--- config.mk ---
export PLATFORM = ihp-sg13g2
export DESIGN_NAME = cory_packn
export DESIGN_NICKNAME = d
export VERILOG_FILES = /design/src/rtl/cory_packn_pkg.sv /design/src/rtl/cory_packn_lane.sv /design/src/rtl/cory_packn.sv
export SDC_FILE = /design/constraint.sdc
export NUM_CORES = 1
export LEC_CHECK = 0
export ABC_AREA = 1
export BUFFER_PORTS_ARGS = -buffer_cell sg13g2_buf_2
export CORE_MARGIN = 20
export CORE_UTILIZATION = 57
export CTS_CLUSTER_DIAMETER = 30
export DETAILED_ROUTE_END_ITERATION = 10
export HOLD_SLACK_MARGIN = 0.12
export PLACE_DENSITY = 0.86
export SETUP_SLACK_MARGIN = 0.2
export SLEW_MARGIN = 20
export SYNTH_ARGS = -nofsm -noshare
export SYNTH_HDL_FRONTEND = slang
export SYNTH_SLANG_ARGS = --single-unit
--- constraint.sdc ---
create_clock -name clk -period 2.34 [get_ports clk]
set_input_delay 0.468 -clock clk [delete_from_list [all_inputs] [get_ports clk]]
set_output_delay 0.468 -clock clk [all_outputs]
set_load 0.005 [all_outputs]
--- src/rtl/cory_packn_pkg.sv ---
// Shared constants and elaboration-time helpers for the N-lane packer.
package cory_packn_pkg;

   // Default geometry: four byte-wide lanes.
   localparam int DEF_CH = 4;
   localparam int DEF_W  = 8;

   // Width of a packed frame built from ch lanes of w bits each.
   function automatic int frame_width(input int ch, input int w);
      return ch * w;
   endfunction

   // Low bit index of lane k inside a packed vector of w-bit lanes.
   function automatic int lane_lo(input int k, input int w);
      return k * w;
   endfunction

endpackage

--- src/rtl/cory_packn_lane.sv ---
// One collect lane: accepts at most one beat per frame and holds it until the
// frame moves into the output register.
module cory_packn_lane
   import cory_packn_pkg::*;
#(
   parameter int W = DEF_W
) (
   input  logic         clk,
   input  logic         reset,
   input  logic         msk,    // lane is part of the frame being collected
   input  logic         full,   // every enabled lane of the frame has its beat
   input  logic         xfer,   // frame moves to the output register this cycle
   input  logic         valid,
   input  logic [W-1:0] data,
   output logic         ready,
   output logic         got,
   output logic [W-1:0] cap
);

   logic hs;

   // Ready depends only on registered state and the mask; it is held low during reset.
   assign ready = msk & ~got & ~full & ~reset;
   assign hs    = valid & ready;

   // Per-lane "beat captured" flag, cleared when the frame is transferred.
   always_ff @(posedge clk) begin
      // NOTE: state registers use non-blocking assignment so every flop samples
      // pre-edge values regardless of block evaluation order.
      if (reset) begin
         got <= 1'b0;
      end else if (xfer) begin
         got <= 1'b0;
      end else if (hs) begin
         got <= 1'b1;
      end
   end

   // Capture register loaded only on this lane's handshake.
   always_ff @(posedge clk) begin
      // NOTE: the data register has no reset; its content is only observed
      // through the mask, and disabled lanes are zero-forced downstream.
      if (hs) begin
         cap <= data;
      end
   end

endmodule

--- src/rtl/cory_packn.sv ---
// N-lane valid/ready packer: collects one beat from each enabled lane in any
// order, then moves the whole frame into a double-buffered output register.
module cory_packn
   import cory_packn_pkg::*;
#(
   parameter int CH = DEF_CH,
   parameter int W  = DEF_W
) (
   input  logic            clk,
   input  logic            reset,
   input  logic [CH-1:0]   i_en,
   input  logic [CH-1:0]   i_a_v,
   input  logic [CH*W-1:0] i_a_d,
   output logic [CH-1:0]   o_a_r,
   output logic            o_z_v,
   output logic [CH*W-1:0] o_z_d,
   output logic [CH-1:0]   o_z_m,
   input  logic            i_z_r
);

   localparam int Z = frame_width(CH, W);

   logic [CH-1:0]  got;
   logic [CH-1:0]  msk;
   logic [CH-1:0]  hs;
   logic [CH-1:0]  mask_q;
   logic [W-1:0]   cap [CH];
   logic [Z-1:0]   frame_d;
   logic           any_got;
   logic           full;
   logic           xfer;

   // Until the first beat of a frame lands, the live enable mask steers
   // readiness; afterwards the frozen mask does.
   assign any_got = |got;
   assign msk     = any_got ? mask_q : i_en;
   assign hs      = i_a_v & o_a_r;

   // Frame complete when a non-empty mask has all of its lanes captured.
   assign full = (|mask_q) & (&(got | ~mask_q));
   assign xfer = full & (~o_z_v | i_z_r);

   for (genvar k = 0; k < CH; k++) begin : g_lane
      cory_packn_lane #(
         .W (W)
      ) u_lane (
         .clk   (clk),
         .reset (reset),
         .msk   (msk[k]),
         .full  (full),
         .xfer  (xfer),
         .valid (i_a_v[k]),
         .data  (i_a_d[lane_lo(k, W) +: W]),
         .ready (o_a_r[k]),
         .got   (got[k]),
         .cap   (cap[k])
      );
   end

   // Assemble the outgoing frame, zero-filling lanes outside the frame mask.
   always_comb begin
      // NOTE: every combinational output gets a default first so no path
      // leaves it unassigned and no latch is inferred.
      frame_d = '0;
      for (int k = 0; k < CH; k++) begin
         if (mask_q[k]) begin
            frame_d[lane_lo(k, W) +: W] = cap[k];
         end
      end
   end

   // Freeze the enable mask on the first handshake of a frame.
   always_ff @(posedge clk) begin
      if (reset) begin
         mask_q <= '0;
      end else if (!any_got && (|hs)) begin
         mask_q <= i_en;
      end
   end

   // Output register: load on transfer, drop valid on a handshake with no refill.
   always_ff @(posedge clk) begin
      if (reset) begin
         o_z_v <= 1'b0;
         o_z_d <= '0;
         o_z_m <= '0;
      end else if (xfer) begin
         o_z_v <= 1'b1;
         o_z_d <= frame_d;
         o_z_m <= mask_q;
      end else if (o_z_v && i_z_r) begin
         o_z_v <= 1'b0;
      end
   end

endmodule

# --- Word-level counts from Yosys, hierarchy flattened ---
# Index checks and enable logic that the tools add are counted.
op_classes:
  mux: 7
  bitwise: 29
  reduce_logical: 9
op_table:
  columns: ["op", "n"]
  rows:
  - ["$mux 8", 4]
  - ["$and 1x1->1", 18]
  - ["$reduce_or 4->1", 3]
  - ["$not 1->1", 7]
  - ["$and 4x4->4", 1]
  - ["$mux 4", 1]
  - ["$not 4->4", 1]
  - ["$or 4x4->4", 1]
  - ["$reduce_and 4->1", 1]
  - ["$logic_and 1x1->1", 2]
  - ["$mux 1", 2]
  - ["$reduce_bool 2->1", 1]
  - ["$reduce_or 2->1", 1]
  - ["$logic_not 1->1", 1]
  - ["$or 1x1->1", 1]
totals:
  regBits: 77
  out_inout_bits: 41
  word_cells: 57

# --- Longest topological paths before layout ---
# Gate-level depths: netlist of the first run.
logic_depth:
  depth_word: 10
  mapped_depth: 10
  ltp_nobuf: 10

# --- By module ---
# From an unflattened synthesis of the first run, not the netlist that was laid out.
hier_totals:
  cells_unflattened: 472
  hier_area_um2: 7464.4
modules_own_cells:
  columns: ["mod", "n_inst", "cells_each", "area_each_um2"]
  rows:
  - ["cory_packn", 1, 296, 4467.1]
  - ["cory_packn_lane", 4, 44, 749.3]

# --- Worst setup path before layout of the first run ---
# OpenSTA, ideal clock, no wires.
synth_path:
  path_kind: "input to register"
  startpoint: "input port reset"
  endpoint: "register mask_q[1]"
  arrival_time_ns: 1.174
  setup_slack_ns: 1.048
  path_stages: 9
  n_path_buf: 1
  cell_sequence: "inv_1 > buf_2 > nand2_1 > nor3_2 > nor2_2 > nand2_2 > nand2_1 > nand2_1 > nor2_2"
synth_via:
  elab_chain_cells: 5
synth_lines:
  columns: ["item", "line_no", "text"]
  rows:
  - ["start: declaration", "cory_packn.sv:10", "input logic reset,"]
  - ["$not 1->1", "cory_packn_lane.sv:23", "assign ready = msk & ~got & ~full & ~reset;"]
  - ["$and 1x1->1", "cory_packn_lane.sv:23", null]
  - ["$and 4x4->4", "cory_packn.sv:37", "assign hs = i_a_v & o_a_r;"]
  - ["$reduce_or 4->1", "cory_packn.sv:76", "end else if (!any_got && (|hs)) begin"]
  - ["$logic_and 1x1->1", "cory_packn.sv:76", null]
  - ["end signal: assignment", "cory_packn.sv:77", "mask_q <= i_en;"]
  - ["end: declaration", "cory_packn.sv:26", "logic [CH-1:0] mask_q;"]
# Parallel ways exist; a longest one is shown, timed or not.
# A chain may end at the register's enable or synchronous reset.

# --- Final worst setup path of the first run ---
layout_path:
  startpoint: "input port reset"
  endpoint: "output port o_a_r[3]"
layout_via:
  elab_chain_cells: 2
layout_lines:
  columns: ["item", "line_no", "text"]
  rows:
  - ["$not 1->1", "cory_packn_lane.sv:23", null]
  - ["$and 1x1->1", "cory_packn_lane.sv:23", null]
  - ["end: declaration", "cory_packn.sv:14", "output logic [CH-1:0] o_a_r,"]
# No other way between the ends.

==> flow_metrics.env, run 1 <==
export IMPL_rows=26
export IMPL_area_delta_synth_final_pct=28.8
export IMPL_drtAntennaViolNets=0
export IMPL_critPathLaunchType="input pin"
export IMPL_synth_top_area_cell="dfrbpq_1"
export IMPL_leakage_uw=0.191
export IMPL_critical_path_max_stage_delay_ps=160
export IMPL_initial_core_util_pct=59.1
export IMPL_drive_gt1_share_pct=21.9
export IMPL_clk_latency_ps=330
export IMPL_post_cts_setup_buffers=0
export IMPL_pwr_density_cell_nw_per_um2=535
export IMPL_critPathMaxFanout=7
export IMPL_fin_nets=567
export IMPL_vias_per_cell=4.77
export IMPL_routedLengthmetal2_um=5990
export IMPL_antenna_found_initial=0
export IMPL_slowest_stage="buf_1"
export IMPL_grt_max_degree=17
export IMPL_synthTopCellsByCount="nand2_1 (78), dfrbpq_1 (77), o21ai_1 (68), inv_1 (54), nor2_1 (16)"
export IMPL_cts_tree="built"
export IMPL_tightest_slew_ps=221
export IMPL_clkTransAtPathRegs_ps=30
export IMPL_ys_ff_latch=77
export IMPL_final_cell_area_um2=7580
export IMPL_synth_simple_area_share_pct=16.6
export IMPL_post_cts_resized=0
export IMPL_period_share_pct=67.6
export IMPL_final_cell_count_no_fill=525
export IMPL_yosys_area_share_xor_xnor_pct=0
export IMPL_status="finished, violations left"
export IMPL_fin_worst_skew_ps=10.2
export IMPL_syn_avg_cell_area_um2=17.1
export IMPL_num_antenna_cells=0
export IMPL_yosysMostFrequentCell="nand2_1"
export IMPL_setup_viol=0
export IMPL_gr_total_overflow=0
export IMPL_num_vias=2506
export IMPL_maxCapViolations=0
export IMPL_die_height_um=142
export IMPL_wl_per_cell_um=20.7
export IMPL_syn_area_um2=5890
export IMPL_crit_type="input pin to output port"
export IMPL_synthTopCellsByArea="dfrbpq_1 (64%), o21ai_1 (10%), nand2_1 (9.6%), inv_1 (5.0%), nor2_1 (2.0%)"
export IMPL_synth_compound_area_share_pct=11.7
export IMPL_grt_pass1_wl_um=16800
export IMPL_synth_main_ff_cell="dfrbpq_1"
export IMPL_min_period_ps=1580
export IMPL_relSlewSlack_pct=91.2
export IMPL_detail_route_first_pass_iterations=4
export IMPL_worstPathArrival_ps=1110
export IMPL_hold_buffers=0
export IMPL_cp_end_kind="output port"
export IMPL_critPathRequiredTime_ps=1870
export IMPL_yosys_warnings=1
export IMPL_slew_viol_final=0
export IMPL_synth_distinct_cells=19
export IMPL_finalWirelength_um=10800
export IMPL_coreArea_um2=9950
export IMPL_cp_common_cell="buf_2"
export IMPL_dieArea_um2=20100
export IMPL_final_setup_tns_ps=0
export IMPL_finalHoldViolCount=0
export IMPL_ios=84
export IMPL_ys_seq_area_share_pct=64.1
export IMPL_hp_class="flop to flop"
export IMPL_drc=0
export IMPL_wl_metal4_um=220
export IMPL_drv_fanout=1
export IMPL_fmax_mhz=632
export IMPL_vdd_ir_drop_max_uv=8230
export IMPL_place_inst=505
export IMPL_die_w_um=142
export IMPL_grt_util_all_layers_pct=7.83
export IMPL_root_buffer="buf_4"
export IMPL_cp_cell_sequence="buf_2, inv_1, buf_1, nand2_1, nor2_1, buf_2"
export IMPL_portBuffers=83
export IMPL_syn_inst=345
export IMPL_drtIter0Drc=103
export IMPL_gp_congestion=0.528
export IMPL_violations="fanout limit"
export IMPL_synth_top_cell_area_share_pct=64.1
export IMPL_cts_sinks=77
export IMPL_cts_max_level=4
export IMPL_synthMuxAreaShare_pct=0
export IMPL_dr_wl_metal3_um=4640
export IMPL_synth_comb_area_leader="simple AND/OR/NAND/NOR gates"
export IMPL_nWellTaps=0
export IMPL_grt_pass1_vias=2635
export IMPL_cts_buffers=17
export IMPL_placed_area_um2=7170
export IMPL_clockBufferDepth=2
export IMPL_rsz0062_at_grt="false"
export IMPL_place_detailed_hpwl_um=8820
==> sequential cells by signal (all words and copies together), names as in the netlist <==
register           cells
o_z_m                  4
mask_q                 4
o_z_d                 32
g_lane.u_lane.cap     32
o_z_v                  1
g_lane.u_lane.got      4
==> layout by cell type (no fill, tap or decap) <==
| cell type | Yosys | final |
|---|---|---|
| a21oi_1 | 6 | 6 |
| a221oi_1 | 1 | 1 |
| buf_1 | 11 | 17 |
| buf_2 | 4 | 83 |
| buf_4 | 0 | 1 |
| buf_8 | 1 | 16 |
| dfrbpq_1 | 77 | 77 |
| inv_1 | 54 | 57 |
| inv_4 | 1 | 1 |
| nand2_1 | 78 | 78 |
| nand2_2 | 2 | 2 |
| nand3_1 | 8 | 8 |
| nor2_1 | 16 | 16 |
| nor2_2 | 8 | 8 |
| nor2b_1 | 3 | 3 |
| nor3_1 | 1 | 1 |
| nor3_2 | 4 | 4 |
| nor4_1 | 1 | 1 |
| o21ai_1 | 68 | 68 |
| tiehi | 1 | 77 |
==> layer usage <==
metal	up-vias	GRT usage (%)	part of all wire, %
Metal5	-	0	0
Metal3	28	12.1	43
Metal4	0	0	2.0
Metal2	1056	20.3	55
Metal1	1422	-	-
==> worst max-delay path, delay by kind of cell <==
kind	cells	cell delay (ps)
and+or+nand+nor	2	190
buffers and inverters	4	450
==> logic make-up after synthesis <==
logic type             after synthesis
other                                1
flip-flops                          77
AO/OA/AOI/OAI                       75
buffers and inverters               71
AND/OR/NAND/NOR                    121
==> path summary, 6_finish.rpt <==
kind / startpoint / endpoint / slack (ps) / cells past startpoint
max: reset / o_a_r[3] / 760 / 6
min: o_z_d[28] / o_z_d[28] / 290 / 2
max reg2reg: mask_q[1] / o_z_d[6] / 840 / 9
min reg2reg: o_z_d[28] / o_z_d[28] / 290 / 2
==> power by group <==
part	switching (uW)	internal (uW)
Sequential	93.6	2320
Combinational	510	287
Clock	327	518
==> per-stage QoR <==
| stage | setup slack (ps) | util [%] | hold slack (ps) | power [uW] |
|---|---|---|---|---|
| floorplan | 1050 | - | 275 | 2950 |
| global placement | 710 | 72.1 | 276 | 3180 |
| detailed placement | 633 | 72.1 | 281 | 3230 |
| CTS | 745 | 76.2 | 283 | 4090 |
| global route | 670 | 76.2 | 275 | 4260 |
| finish | 758 | 76.2 | 288 | 4060 |
==> area by class of cell <==
| type | instances | area [um^2] |
|---|---|---|
| Clock buffer | 17 | 392 |
| Clock inverter | 3 | 16.3 |
| Fill cell | 449 | 2370 |
| Inverter | 55 | 305 |
| Multi-Input combinational cell | 196 | 1660 |
| Sequential cell | 77 | 3770 |
| Tie cell | 77 | 559 |
| Timing Repair Buffer | 100 | 876 |
No activity file was read; power rests on OpenSTA's default activity.
==> inputs of run 2 (changes only) <==
--- a/config.mk
+++ b/config.mk
@@ -8,11 +8,11 @@
 export ABC_AREA = 1
 export BUFFER_PORTS_ARGS = -buffer_cell sg13g2_buf_2
 export CORE_MARGIN = 20
-export CORE_UTILIZATION = 57
+export CORE_UTILIZATION = 48
 export CTS_CLUSTER_DIAMETER = 30
 export DETAILED_ROUTE_END_ITERATION = 10
 export HOLD_SLACK_MARGIN = 0.12
-export PLACE_DENSITY = 0.86
+export PLACE_DENSITY = 0.77
 export SETUP_SLACK_MARGIN = 0.2
 export SLEW_MARGIN = 20
 export SYNTH_ARGS = -nofsm -noshare
==> constraint.sdc (replaced) <==
create_clock -name clk -period 1.3 [get_ports clk]
set_input_delay 0.26 -clock clk [delete_from_list [all_inputs] [get_ports clk]]
set_output_delay 0.26 -clock clk [all_outputs]
set_load 0.005 [all_outputs]
==> run 2 against run 1 <==
The flow finishes with violations (fanout limit, setup timing). Wire length grew 15%. Global-route usage shrank 0.57 points. Worst hold slack lost 160 ps. Critical path depth grew 1. Cell area grew 19%. Clock skew shrank 1.9 ps. Sequential power grew 81%. Count of clock-buffer cells in the layout is the same. Critical endpoint is now o_a_r[2]. Largest cell class unchanged. Largest power group unchanged.
==> flow_metrics.env, run 2 (synthesis results as in run 1) <==
export IMPL_status="finished, violations left"
export IMPL_violations="fanout limit, setup timing"
export IMPL_root_buffer="buf_4"
export IMPL_vdd_ir_drop_max_uv=11200
export IMPL_cp_startpoint="g_lane[2].u_lane.got"
export IMPL_p_seq_share_pct=53.1
export IMPL_clk_latency_ps=330
export IMPL_drtAntennaViolNets=0
export IMPL_dieArea_um2=22700
export IMPL_detail_route_first_pass_iterations=4
export IMPL_finalWirelength_um=12500
export IMPL_cts_max_level=4
export IMPL_grt_util_all_layers_pct=7.26
export IMPL_pwr_density_cell_nw_per_um2=909
export IMPL_hp_class="input pin to flop"
export IMPL_maxCapViolations=0
export IMPL_num_antenna_cells=0
export IMPL_worstSetupEndpoint="o_a_r[2]"
export IMPL_internal_power_uw=6240
export IMPL_final_common_cell="buf_2"
export IMPL_coreArea_um2=11700
export IMPL_rsz0062_at_grt="true"
export IMPL_ios=84
export IMPL_num_vias=2841
export IMPL_area_delta_synth_final_pct=53.8
export IMPL_setup_viol=5
export IMPL_period_share_pct=102
export IMPL_fin_ws_ps=-25.7
export IMPL_portBuffers=83
export IMPL_cp_end_kind="output port"
export IMPL_clkTransAtPathRegs_ps=30
export IMPL_crit_type="flop to output port"
export IMPL_rows=28
export IMPL_cts_buffers=17
export IMPL_drv_fanout=1
export IMPL_reg_top3="g_lane.u_lane.cap (32), o_z_d (32)"
export IMPL_fillerInstances=460
export IMPL_worstPathArrival_ps=1070
export IMPL_switching_share_pct=24.1
export IMPL_leakage_uw=0.247
export IMPL_rrSetupSlack_ps=-20
export IMPL_vias_per_cell=4.71
export IMPL_drive_gt1_share_pct=36.0
export IMPL_fmax_mhz=754
export IMPL_die_w_um=151
export IMPL_layout_common_cells="buf_2 (98), tiehi (77), dfrbpq_1 (70), o21ai_1 (68), inv_1 (53)"
export IMPL_reg2reg_depth=15
export IMPL_die_height_um=151
export IMPL_grt_pass1_vias=2931
export IMPL_tightest_slew_ps=194
export IMPL_drc=0
export IMPL_p_sw_uw=1980
export IMPL_fin_nets=645
export IMPL_final_cell_count_no_fill=603
export IMPL_fin_worst_skew_ps=8.29
export IMPL_critPathMaxFanout=8
export IMPL_slew_viol_final=0
export IMPL_grt_pass1_wl_um=18200
export IMPL_critPathLaunchType="flop"
export IMPL_finalHoldViolCount=0
export IMPL_final_setup_tns_ps=-66.8
export IMPL_wl_per_cell_um=20.7
export IMPL_initial_core_util_pct=50.4
export IMPL_grt_max_degree=17
export IMPL_drtIter0Drc=134
export IMPL_gp_congestion=0.544
export IMPL_cts_tree="built"
export IMPL_rr_endpoint="mask_q[1]"
export IMPL_place_detailed_hpwl_um=8750
export IMPL_p_comb_share_pct=28.4
export IMPL_cts_sinks=77
export IMPL_clock_power_share_pct=18.6
export IMPL_relSlewSlack_pct=92.3
export IMPL_place_inst=511
export IMPL_critPathRequiredTime_ps=1040
export IMPL_nWellTaps=0
export IMPL_gr_total_overflow=0
export IMPL_worstReg2RegStart="g_lane[2].u_lane.got"
export IMPL_clockBufferDepth=2
export IMPL_antenna_found_initial=0
export IMPL_min_period_ps=1330
==> run 2: changes by cell type in the layout (fill, tap and decap cells not counted), moves of 11 or more <==
cell / delta
buf_1: +11
buf_2: +15
buf_8: +18
nand2_2: +36
dlygate4sd3_1: +31
nor2_2: +11
nor2_1: -11
nand2_1: -36
==> run 2: critical path: stages, from the launching register on <==
cell	delay, ps
dfrbpq_2	190
nor2_2	100
buf_2	110
nand2_2	70
inv_4	70
nor2_2	50
nor2_2	60
buf_2	90
==> run 2: power groups by stage <==
stage	combinational [uW]	clock (uW)	sequential [uW]
global placement	1440	0	4360
detailed placement	1500	0	4380
global route	2530	1640	4400
floorplan	979	0	4330
CTS	1910	1560	4350
finish	2330	1530	4360
==> run 2: worst min path at each step <==
stage | cells after the start | end | startpoint
CTS | 3 | g_lane[2].u_lane.cap[6] | i_a_d[22]
global route | 3 | g_lane[2].u_lane.cap[6] | i_a_d[22]
global placement | 2 | o_z_d[16] | o_z_d[16]
finish | 3 | g_lane[2].u_lane.cap[6] | i_a_d[22]
floorplan | 2 | o_z_d[0] | o_z_d[0]
detailed placement | 2 | o_z_d[27] | o_z_d[27]
==> run 2: per-stage QoR <==
step	hold WS [ps]	total power (uW)	utilization (%)	instance area (um^2)	setup WS (ps)
after global routing	125	8580	77.5	9050	-98.0
final	133	8220	77.5	9050	-25.7
after detailed placement	280	5870	62.3	7270	18.8
after CTS	135	7820	73.5	8590	12.9
after floorplan	275	5310	-	6440	216
after global placement	276	5800	62.3	7270	99.0
==> run 2: what timing repair did <==
action / 4_1_cts / 5_1_grt
endpoints found under the hold margin: 31 / 0
setup endpoints to repair: 59 / 78
hold buffers: 31 / 0
pin swaps: 13 / 19
gates cloned: 0 / 0
setup buffers: 27 / 14
gates resized for setup: 51 / 66
==> run 2: metal layers <==
layer / GRT usage (%) / share of wire, % / vias to the layer above / routed length (um)
Metal5: 0 / 0 / - / 0
Metal4: 0.144 / 2.3 / 0 / 284
Metal3: 11.8 / 44 / 51 / 5480
Metal2: 17.8 / 54 / 1206 / 6700
Metal1: - / - / 1584 / -
==> run 2: cell type report <==
cell class	count	area, um^2	area share, %
Clock inverter	3	16.3	0.180
Multi-Input combinational cell	196	1880	20.7
Sequential cell	77	3780	41.8
Clock buffer	17	392	4.33
Tie cell	77	559	6.17
Timing Repair Buffer	178	2100	23.2
Inverter	55	323	3.57
==> inputs of run 3 (changes only) <==
--- a/config.mk
+++ b/config.mk
@@ -8,11 +8,11 @@
 export ABC_AREA = 1
 export BUFFER_PORTS_ARGS = -buffer_cell sg13g2_buf_2
 export CORE_MARGIN = 20
-export CORE_UTILIZATION = 48
+export CORE_UTILIZATION = 57
 export CTS_CLUSTER_DIAMETER = 30
 export DETAILED_ROUTE_END_ITERATION = 10
 export HOLD_SLACK_MARGIN = 0.12
-export PLACE_DENSITY = 0.77
+export PLACE_DENSITY = 0.86
 export SETUP_SLACK_MARGIN = 0.2
 export SLEW_MARGIN = 20
 export SYNTH_ARGS = -nofsm -noshare
==> constraint.sdc (replaced) <==
create_clock -name clk -period 1.6 [get_ports clk]
set_input_delay 0.32 -clock clk [delete_from_list [all_inputs] [get_ports clk]]
set_output_delay 0.32 -clock clk [all_outputs]
set_load 0.005 [all_outputs]
==> run 3 against run 2 <==
The flow finishes with violations (fanout limit). Global-route usage increased by 0.51 points. Wire length decreased by 12%. Worst hold slack gained 21 ps. Sequential cell count unchanged. Via count decreased by 11%. Clock power down 19%. Register-to-register slack improved by 340 ps. Count of clock-buffer cells in the layout stayed put. Sequential power is 19% lower. Cell area is 15% lower. Highest routed layer unchanged.
==> flow_metrics.env, run 3 (synthesis results as in run 1) <==
export IMPL_status="finished, violations left"
export IMPL_violations="fanout limit"
export IMPL_grt_max_degree=17
export IMPL_layout_common_cells="buf_2 (85), nand2_1 (77), tiehi (77), dfrbpq_1 (74), o21ai_1 (68)"
export IMPL_detail_route_first_pass_iterations=4
export IMPL_hp_class="input pin to flop"
export IMPL_vias_per_cell=4.77
export IMPL_critPathRequiredTime_ps=1280
export IMPL_initial_core_util_pct=59.1
export IMPL_period_share_pct=86.5
export IMPL_relSlewSlack_pct=89.2
export IMPL_cts_sinks=77
export IMPL_pwr_density_cell_nw_per_um2=781
export IMPL_vdd_ir_drop_max_uv=22000
export IMPL_ios=84
export IMPL_critPathMaxFanout=5
export IMPL_crit_type="flop to output port"
export IMPL_cts_tree="built"
export IMPL_antenna_found_initial=0
export IMPL_rrSetupSlack_ps=320
export IMPL_reg2reg_depth=7
export IMPL_cp_end_kind="output port"
export IMPL_maxCapViolations=0
export IMPL_drtIter0Drc=92
export IMPL_reg_top3="g_lane.u_lane.cap (32), o_z_d (32)"
export IMPL_final_common_cell="buf_2"
export IMPL_rows=26
export IMPL_dieArea_um2=20100
export IMPL_finalHoldViolCount=0
export IMPL_worstReg2RegStart="g_lane[1].u_lane.got"
export IMPL_place_detailed_hpwl_um=8820
export IMPL_leakage_uw=0.190
export IMPL_final_core_util_pct=77.1
export IMPL_tightest_slew_ps=271
export IMPL_setup_viol=0
export IMPL_drtAntennaViolNets=0
export IMPL_rr_endpoint="o_z_d[15]"
export IMPL_cts_buffers=17
export IMPL_rsz0062_at_grt="true"
export IMPL_clockBufferDepth=2
export IMPL_slew_viol_final=0
export IMPL_portBuffers=83
export IMPL_gp_congestion=0.530
export IMPL_fin_worst_skew_ps=3.16
export IMPL_drv_fanout=1
export IMPL_wl_per_cell_um=20.7
export IMPL_fmax_mhz=722
export IMPL_gr_total_overflow=0
export IMPL_drc=0
export IMPL_grt_pass1_vias=2644
export IMPL_worstPathArrival_ps=1060
export IMPL_fillerInstances=432
export IMPL_area_delta_synth_final_pct=30.4
export IMPL_cts_max_level=4
export IMPL_num_antenna_cells=0
export IMPL_nWellTaps=0
export IMPL_fin_worst_hold_slack_ps=153
export IMPL_clkTransAtPathRegs_ps=30
export IMPL_coreArea_um2=9950
export IMPL_final_setup_tns_ps=0
export IMPL_finalWirelength_um=11000
export IMPL_drive_gt1_share_pct=23.5
export IMPL_die_w_um=142
export IMPL_clk_latency_ps=330
export IMPL_num_vias=2536
export IMPL_cp_startpoint="g_lane[2].u_lane.got"
export IMPL_grt_util_all_layers_pct=7.78
export IMPL_worstSetupEndpoint="o_a_r[3]"
export IMPL_root_buffer="buf_4"
export IMPL_min_period_ps=1380
export IMPL_critPathLaunchType="flop"
export IMPL_fin_nets=574
export IMPL_die_height_um=142
export IMPL_grt_pass1_wl_um=16800
run 3: cell count changes in the layout (fill, tap and decap cells not counted), moves of 4 or more:
cell	before	now
nand2_1	42	77
nand2_2	38	3
dfrbpq_2	7	3
dfrbpq_1	70	74
dlygate4sd3_1	31	1
nor2_2	19	11
nor2_1	5	13
inv_1	53	57
buf_1	28	20
buf_8	34	16
buf_2	98	85
run 3: through the flow:
stage,std cells,total power [uW],area [um^2],setup slack [ps]
after floorplan,421,4320,6440,456
after global placement,506,4660,7190,250
after detailed placement,506,4730,7190,192
after CTS,527,5980,7600,212
after global routing,532,6270,7670,150
final,532,5990,7670,215
run 3: metal layers:
metal | vias to the layer above | share of wire (%) | GRT usage [%] | routed length [um]
Metal1 | 1441 | - | - | -
Metal2 | 1065 | 57 | 21.1 | 6270
Metal3 | 30 | 42 | 11.3 | 4620
Metal4 | 0 | 1.1 | 0 | 126
Metal5 | - | 0 | 0 | 0
run 3: power breakdown:
part | internal (uW) | total (uW) | switching [uW]
logic | 453 | 1220 | 768
registers | 3400 | 3530 | 137
clock network | 758 | 1240 | 482
run 3: area by class of cell:
type	instances	area [um^2]	share of cell area, %
sequential	77	3780	49.2
multi-input combinational	196	1680	21.8
timing repair buffer	107	947	12.3
tie	77	559	7.28
clock buffer	17	392	5.11
inverter	55	305	3.97
clock inverter	3	16.3	0.213
run 3: worst min path at each step:
stage,start,end,slack (ps),cells past startpoint
final,i_a_d[2],g_lane[0].u_lane.cap[2],150,3
after global routing,i_a_d[0],g_lane[0].u_lane.cap[0],130,3
after detailed placement,o_z_d[29],o_z_d[29],280,2
after floorplan,o_z_d[0],o_z_d[0],270,2
after global placement,o_z_d[27],o_z_d[27],280,2
after CTS,reset,o_z_v,120,2
run 3: timing repair:
item | 4_1_cts | 5_1_grt
setup buffers | 1 | 4
gates resized for setup | 1 | 7
setup endpoints to repair | 1 | 19
pin swaps | 1 | 5
hold buffers | 0 | 1
hold endpoints to repair | 0 | 1
run 3: critical path: stages (launching register included):
cell,delay [ps]
dfrbpq_2,190
nor2_2,110
buf_1,100
nand3_1,130
nand2_2,80
nor2_2,30
buf_2,80
